===== src/rtl/extbus_bridge_pkg.sv =====
// Shared definitions for the external host bus bridge.
// Contents:
//   state_t          - bridge FSM state encoding
//   MIN_LOW_EXTRA    - host strobe low time is at least SYNC_STAGES + MIN_LOW_EXTRA cycles
//   MIN_HIGH_EXTRA   - host strobe high time is at least SYNC_STAGES + MIN_HIGH_EXTRA cycles
//   min_low_cycles / min_high_cycles - helpers that fold in the synchronizer depth
package extbus_bridge_pkg;

  typedef enum logic [2:0] {
    IDLE      = 3'd0,
    RD_REQ    = 3'd1,
    RD_HOLD   = 3'd2,
    WR_ACT    = 3'd3,
    WR_COMMIT = 3'd4
  } state_t;

  localparam int unsigned MIN_LOW_EXTRA  = 3;
  localparam int unsigned MIN_HIGH_EXTRA = 2;

  function automatic int unsigned min_low_cycles(input int unsigned stages);
    return stages + MIN_LOW_EXTRA;
  endfunction

  function automatic int unsigned min_high_cycles(input int unsigned stages);
    return stages + MIN_HIGH_EXTRA;
  endfunction

endpackage


===== src/rtl/extbus_bridge_sync_ff.sv =====
// Multi-flop synchronizer for one asynchronous, active-low host strobe.
// The chain resets to 1 so that a strobe reads as inactive during and after reset.
// Ports:
//   clk   - sampling clock
//   rst_n - asynchronous active-low reset
//   d     - raw asynchronous input
//   q     - synchronized output, STAGES cycles behind d
module sync_ff #(
  parameter int STAGES = 2
) (
  input  logic clk,
  input  logic rst_n,
  input  logic d,
  output logic q
);

  logic [STAGES-1:0] chain_reg;

  always_ff @(posedge clk or negedge rst_n) begin
    if (!rst_n) begin
      chain_reg <= '1;
    end else begin
      chain_reg <= {chain_reg[STAGES-2:0], d};
    end
  end

  assign q = chain_reg[STAGES-1];

endmodule


===== src/rtl/extbus_bridge.sv =====
// Bridge from an asynchronous, strobe-based host bus to single-cycle register
// file strobes. Host strobes are synchronized, decoded into read/write
// activity, and turned into exactly one reg_read or reg_write pulse per
// host access. The register file itself lives outside this block.
// Ports:
//   clk25, rst_n                        - sole clock, asynchronous active-low reset
//   extbus_cs_n/rd_n/wr_n               - raw asynchronous host strobes (active-low)
//   extbus_a, extbus_d_in               - host address / write data
//   extbus_d_out, extbus_d_oe           - read data and output enable toward the pad
//   reg_addr, reg_wdata                 - register file address / write data
//   reg_write, reg_read                 - one-cycle register file strobes
//   reg_rdata                           - register read data, valid the cycle after reg_read
//   bus_err                             - sticky: host drove rd and wr together
module extbus_bridge
  import extbus_bridge_pkg::*;
#(
  parameter int SYNC_STAGES = 2
) (
  input  logic       clk25,
  input  logic       rst_n,
  input  logic       extbus_cs_n,
  input  logic       extbus_rd_n,
  input  logic       extbus_wr_n,
  input  logic [4:0] extbus_a,
  input  logic [7:0] extbus_d_in,
  output logic [7:0] extbus_d_out,
  output logic       extbus_d_oe,
  output logic [4:0] reg_addr,
  output logic [7:0] reg_wdata,
  output logic       reg_write,
  output logic       reg_read,
  input  logic [7:0] reg_rdata,
  output logic       bus_err
);

  // Strobe order in the vectors: [2]=cs, [1]=rd, [0]=wr.
  logic [2:0] raw_strobes;
  logic [2:0] sync_strobes;

  assign raw_strobes = {extbus_cs_n, extbus_rd_n, extbus_wr_n};

  for (genvar gi = 0; gi < 3; gi++) begin : g_sync
    sync_ff #(.STAGES(SYNC_STAGES)) u_sync (
      .clk  (clk25),
      .rst_n(rst_n),
      .d    (raw_strobes[gi]),
      .q    (sync_strobes[gi])
    );
  end

  logic cs_s, rd_s, wr_s;
  logic rd_act, wr_act;

  assign cs_s   = sync_strobes[2];
  assign rd_s   = sync_strobes[1];
  assign wr_s   = sync_strobes[0];
  assign rd_act = !cs_s && !rd_s && wr_s;
  assign wr_act = !cs_s && !wr_s && rd_s;

  // The pad enable must track the host immediately, so it bypasses the synchronizers.
  assign extbus_d_oe = !extbus_cs_n && !extbus_rd_n && extbus_wr_n;

  state_t state_reg;
  logic   err_lock_reg;  // set after a rd/wr conflict; held until both strobes release
  logic   rd_first_reg;  // marks the first RD_HOLD cycle, when reg_rdata is valid

  always_ff @(posedge clk25 or negedge rst_n) begin
    if (!rst_n) begin
      state_reg    <= IDLE;
      err_lock_reg <= 1'b0;
      rd_first_reg <= 1'b0;
      reg_addr     <= '0;
      reg_wdata    <= '0;
      extbus_d_out <= '0;
      reg_read     <= 1'b0;
      reg_write    <= 1'b0;
      bus_err      <= 1'b0;
    end else begin
      // Strobes default low so each assertion below lasts exactly one cycle.
      reg_read  <= 1'b0;
      reg_write <= 1'b0;
      case (state_reg)
        IDLE: begin
          if (err_lock_reg) begin
            if (rd_s && wr_s) err_lock_reg <= 1'b0;
          end else if (!cs_s && !rd_s && !wr_s) begin
            bus_err      <= 1'b1;
            err_lock_reg <= 1'b1;
          end else if (rd_act) begin
            reg_addr  <= extbus_a;
            reg_read  <= 1'b1;
            state_reg <= RD_REQ;
          end else if (wr_act) begin
            state_reg <= WR_ACT;
          end
        end
        RD_REQ: begin
          rd_first_reg <= 1'b1;
          state_reg    <= RD_HOLD;
        end
        RD_HOLD: begin
          rd_first_reg <= 1'b0;
          if (rd_first_reg) extbus_d_out <= reg_rdata;
          if (!rd_act) state_reg <= IDLE;
        end
        WR_ACT: begin
          if (wr_act) begin
            reg_addr  <= extbus_a;
            reg_wdata <= extbus_d_in;
          end else begin
            // Strobe or chip select released: commit what was last captured.
            reg_write <= 1'b1;
            state_reg <= WR_COMMIT;
          end
        end
        WR_COMMIT: begin
          state_reg <= IDLE;
        end
        default: begin
          state_reg <= IDLE;
        end
      endcase
    end
  end

endmodule


===== config.mk =====
export PLATFORM = asap7
export DESIGN_NAME = extbus_bridge
export DESIGN_NICKNAME = d
export VERILOG_FILES = /design/src/rtl/extbus_bridge_pkg.sv /design/src/rtl/extbus_bridge_sync_ff.sv /design/src/rtl/extbus_bridge.sv
export SDC_FILE = /design/constraint.sdc
export NUM_CORES = 1
export LEC_CHECK = 0
export BUFFER_PORTS_ARGS = -buffer_cell BUFx2_ASAP7_75t_R
export CAP_MARGIN = 20
export CORE_UTILIZATION = 30
export CORNER = WC
export DETAILED_ROUTE_END_ITERATION = 16
export GPL_TIMING_DRIVEN = 0
export MAX_ROUTING_LAYER = M5
export PLACE_DENSITY_LB_ADDON = 0.15
export RECOVER_POWER = 50
export SLEW_MARGIN = 0
export SYNTH_ARGS = -nofsm -noshare
export SYNTH_HDL_FRONTEND = slang
export SYNTH_SLANG_ARGS = --single-unit

===== constraint.sdc =====
# times in ps, capacitances in fF
create_clock -name clk25 -period 392 [get_ports clk25]
set_clock_uncertainty 5 [all_clocks]
set_input_delay 58.8 -clock clk25 [delete_from_list [all_inputs] [get_ports clk25]]
set_output_delay 58.8 -clock clk25 [all_outputs]
set_load 1 [all_outputs]

==> metrics list <==
- The detailed router finished its first iteration with 40 violations.
- Number of setup violations in the final report: 0
* Num CTS Buffers: 5
- Commonest cells after routing, fill and taps aside: BUFx2_ASAP7_75t_R, INVx1_ASAP7_75t_R, DFFASRHQNx1_ASAP7_75t_R, TIEHIx1_ASAP7_75t_R, OA21x2_ASAP7_75t_R
- VDD IR-drop max: 1990 µV
* Number of max-capacitance violations reported: 0
- Total global routing overflow: 0
* Cell-by-cell trace of the critical path: AND3x2 -> OAI21x1 -> OA211x2 -> NAND2x1 -> OA21x2
* Run status: finished, final reports clean
* Core area: 75.6 µm²
- Routability-driven placement finished with a final weighted congestion of about 0.54.
- TritonCTS built the clock tree.
* Pwr Density: 8360 mW/mm²
- Of the total synthesized cell area, the portion taken by XOR and XNOR cells is 0.00687.
- Initial core utilization: 0.309
* Syn-to-layout area delta: 42.6%
* Routed Wire Length: 443 µm
- Of the synthesized area, sequential elements account for 0.568.
- RSZ-0062 raised after global routing: yes
* Clock Sinks: 35
* Std cell rows: 32
- The filler cells instantiated in the layout total 407.
- The startpoint identified for the worst register-to-register timing path is state_reg[0]$_DFFE_PN0P_.
- Vias in the first global route: 1,588
- After layout, the design draws a total of around 0.00028 W.
* Transition time at the pin with the least slew margin: about 250 ps
* Width of the chip: approximately 11 µm
- Most common library cell in the layout ignoring fill and taps: BUFx2_ASAP7_75t_R
- Total die area: roughly 120 µm²
* Remaining routing DRC violations: 0
* Slowest cell on crit path: DFFASRHQNx1_ASAP7_75t_R
- I/O Buffers: 50
- The analysis attributes to cell leakage a power of between 300 and 400 nW.
* Vias after detailed routing: 1,685
* Adder-cell share of the synthesized area: 0
* Cell area after synthesis: 23.3 µm²
- Post-synthesis compound-gate area fraction: 0.184
- Data on the critical path is required at its endpoint by 437 ps.
- Area taken by multi-input logic gates: 7.39 µm²
- Number of antenna repair diodes: 0
- Final period demand of the worst path: 384 ps
- In the finished design, the share of the clock period the worst path needs comes to 0.981.
- By area, the combinational part of the netlist is dominated by compound AO/OA/AOI/OAI gates.
- At the later pin of the worst-skew pair, clock insertion delay measures ~75 ps.
- Worst setup margin: 7.58 ps
- After legalization and detailed placement, the total HPWL measured a little under 300 µm.
- Worst setup EP type: flop
- Slowest stage delay, CP: 124 ps
- Timing would allow up to 2.60 GHz.
* Number of max-slew violations in the final report: 0
- Gr usage total: 0.0602
- Max FO, Critical Path: 5
- Vert. Die Dim: about 11 µm
- Register cell area after layout: 13.3 µm²
- Post-Synthesis Cells: roughly 160
- Count of state elements after synthesis: 35
- Averaged over all synthesized cells, the footprint is 0.149 µm².
- Antenna viol nets, final: 0
- Hold Vio Cnt, Final: 0
- Routed wire per std cell: 1.29 µm
* Post-route setup TNS: 0 ps
- Using the TritonRoute via totals, the vias-per-cell ratio works out to between 4 and 5.
- In this run the tightest slew margin relative to its limit is 0.210.
* Total number of H-tree levels: 2
* Hold Crit Class: in -> reg
- Root buffer selected by CTS: BUFx2_ASAP7_75t_R
- Critical Path Start Type: flop
- Clock-pin slew was measured on the worst setup and hold paths at 47 ps.
- Entering global routing, the biggest net connects 36 pins.
- Number of buffers between clock root and the deepest sink: 2
- Global-route wire length before repair: 671 µm
- Number of placed I/O pins: 51
- DP Worst Slack: -8.18 ps
- The final layout contains 305 nets.
* Ys Warns: 1
- Setup CP Type: reg -> reg
- Detailed-router iteration count before antenna repair: 4
- Simple-gate share of the synthesized area: 0.121
* Critical Path Start: state_reg[0]$_DFFE_PN0P_
* Endpoint arrival time on the critical path: about 430 ps
* Min-delay src: extbus_d_in[5]
* Count of distinct cell types in the synthesized netlist: 24
- Share of cells above drive strength 1: 0.473
==> critical path, delay by kind of cell (launching register included) <==
kind / cells / cell delay (ps)
AOI/OAI and AO/OA: 3 / 140
and+or+nand+nor: 2 / 89
DFF: 1 / 124
==> worst paths after layout <==
kind | endpoint | slack, ps | cells after the start
min in group asynchronous | reg_addr[3]$_DFFE_PN0P_ | 18 | 1
worst max-delay path | reg_addr[0]$_DFFE_PN0P_ | 8 | 5
worst min register to register | g_sync[2].u_sync.chain_reg[1]$_DFF_PN1_ | 55 | 1
worst min-delay path | reg_wdata[5]$_DFFE_PN0P_ | 6 | 2
max in group asynchronous | g_sync[2].u_sync.chain_reg[1]$_DFF_PN1_ | 247 | 1
worst max register to register | reg_addr[0]$_DFFE_PN0P_ | 8 | 5
==> metrics by stage <==
stage | utilization | instances | hold WS [ps] | cell area, µm²
5_1_grt | 0.440 | 343 | 0.729 | 33.3
3_5_place_dp | 0.401 | 305 | 62.5 | 30.3
3_3_place_gp | 0.401 | 305 | 62.3 | 30.3
2_1_floorplan | - | 191 | 11.0 | 24.8
4_1_cts | 0.423 | 324 | 0.171 | 32.0
6_report | 0.440 | 343 | 6.28 | 33.3
==> cell usage after synthesis <==
master	count	area (µm²)
AND2x2_ASAP7_75t_R	3	0.262
AND3x1_ASAP7_75t_R	7	0.612
AND4x2_ASAP7_75t_R	1	0.117
AO21x1_ASAP7_75t_R	14	1.22
AO21x2_ASAP7_75t_R	4	0.408
AO32x1_ASAP7_75t_R	1	0.117
AOI21x1_ASAP7_75t_R	1	0.117
BUFx12f_ASAP7_75t_R	1	0.262
BUFx2_ASAP7_75t_R	4	0.292
BUFx3_ASAP7_75t_R	2	0.175
BUFx5_ASAP7_75t_R	1	0.117
BUFx6f_ASAP7_75t_R	2	0.292
DFFASRHQNx1_ASAP7_75t_R	35	13.3
INVx1_ASAP7_75t_R	35	1.53
INVx5_ASAP7_75t_R	1	0.102
NAND2x1_ASAP7_75t_R	13	1.14
NOR2x1_ASAP7_75t_R	5	0.437
NOR2x2_ASAP7_75t_R	1	0.146
OA211x2_ASAP7_75t_R	4	0.467
OA21x2_ASAP7_75t_R	18	1.84
OAI21x1_ASAP7_75t_R	1	0.117
OR4x1_ASAP7_75t_R	1	0.102
TIEHIx1_ASAP7_75t_R	1	0.0437
XOR2x2_ASAP7_75t_R	1	0.160
==> where the power goes <==
group / internal (W) / switching, W
clock: 0.0000252 / 0.0000258
sequential: 0.000103 / 0.0000148
combinational: 0.0000644 / 0.0000446
total: 0.000193 / 0.0000852
==> routing by layer <==
| metal | up-vias | wire length, µm | global-route usage | part of all wire |
|---|---|---|---|---|
| M7 | - | 0 | - | 0 |
| M6 | 0 | 0 | - | 0 |
| M5 | 0 | 22 | 0.0170 | 0.050 |
| M4 | 24 | 42 | 0.0250 | 0.095 |
| M3 | 73 | 200 | 0.0910 | 0.45 |
| M2 | 894 | 178 | 0.0940 | 0.40 |
| M1 | 694 | - | - | - |
==> timing repair <==
action,in CTS,in global routing
resized for setup,1,0
hold endpoints to repair,3,18
pin swaps,0,3
setup buffers,6,2
hold buffers,6,18
setup endpoints to repair,7,6
cloned,0,1
==> cell families after synthesis <==
kind of cell    Yosys count
buf+inv                  46
compound gates           43
flops                    35
simple gates             31
xor+xnor                  1
other cells               1
==> area by class of cell <==
cell class / count / share of cell area
plain buffers: 8 / 0.0258
clock buffers: 7 / 0.0223
multi-input cells: 76 / 0.222
tie cells: 35 / 0.0460
inverters: 36 / 0.0491
well taps: 64 / 0.0561
repair buffers: 82 / 0.180
flip-flops and latches: 35 / 0.399
Power figures use the tool's default switching activity.
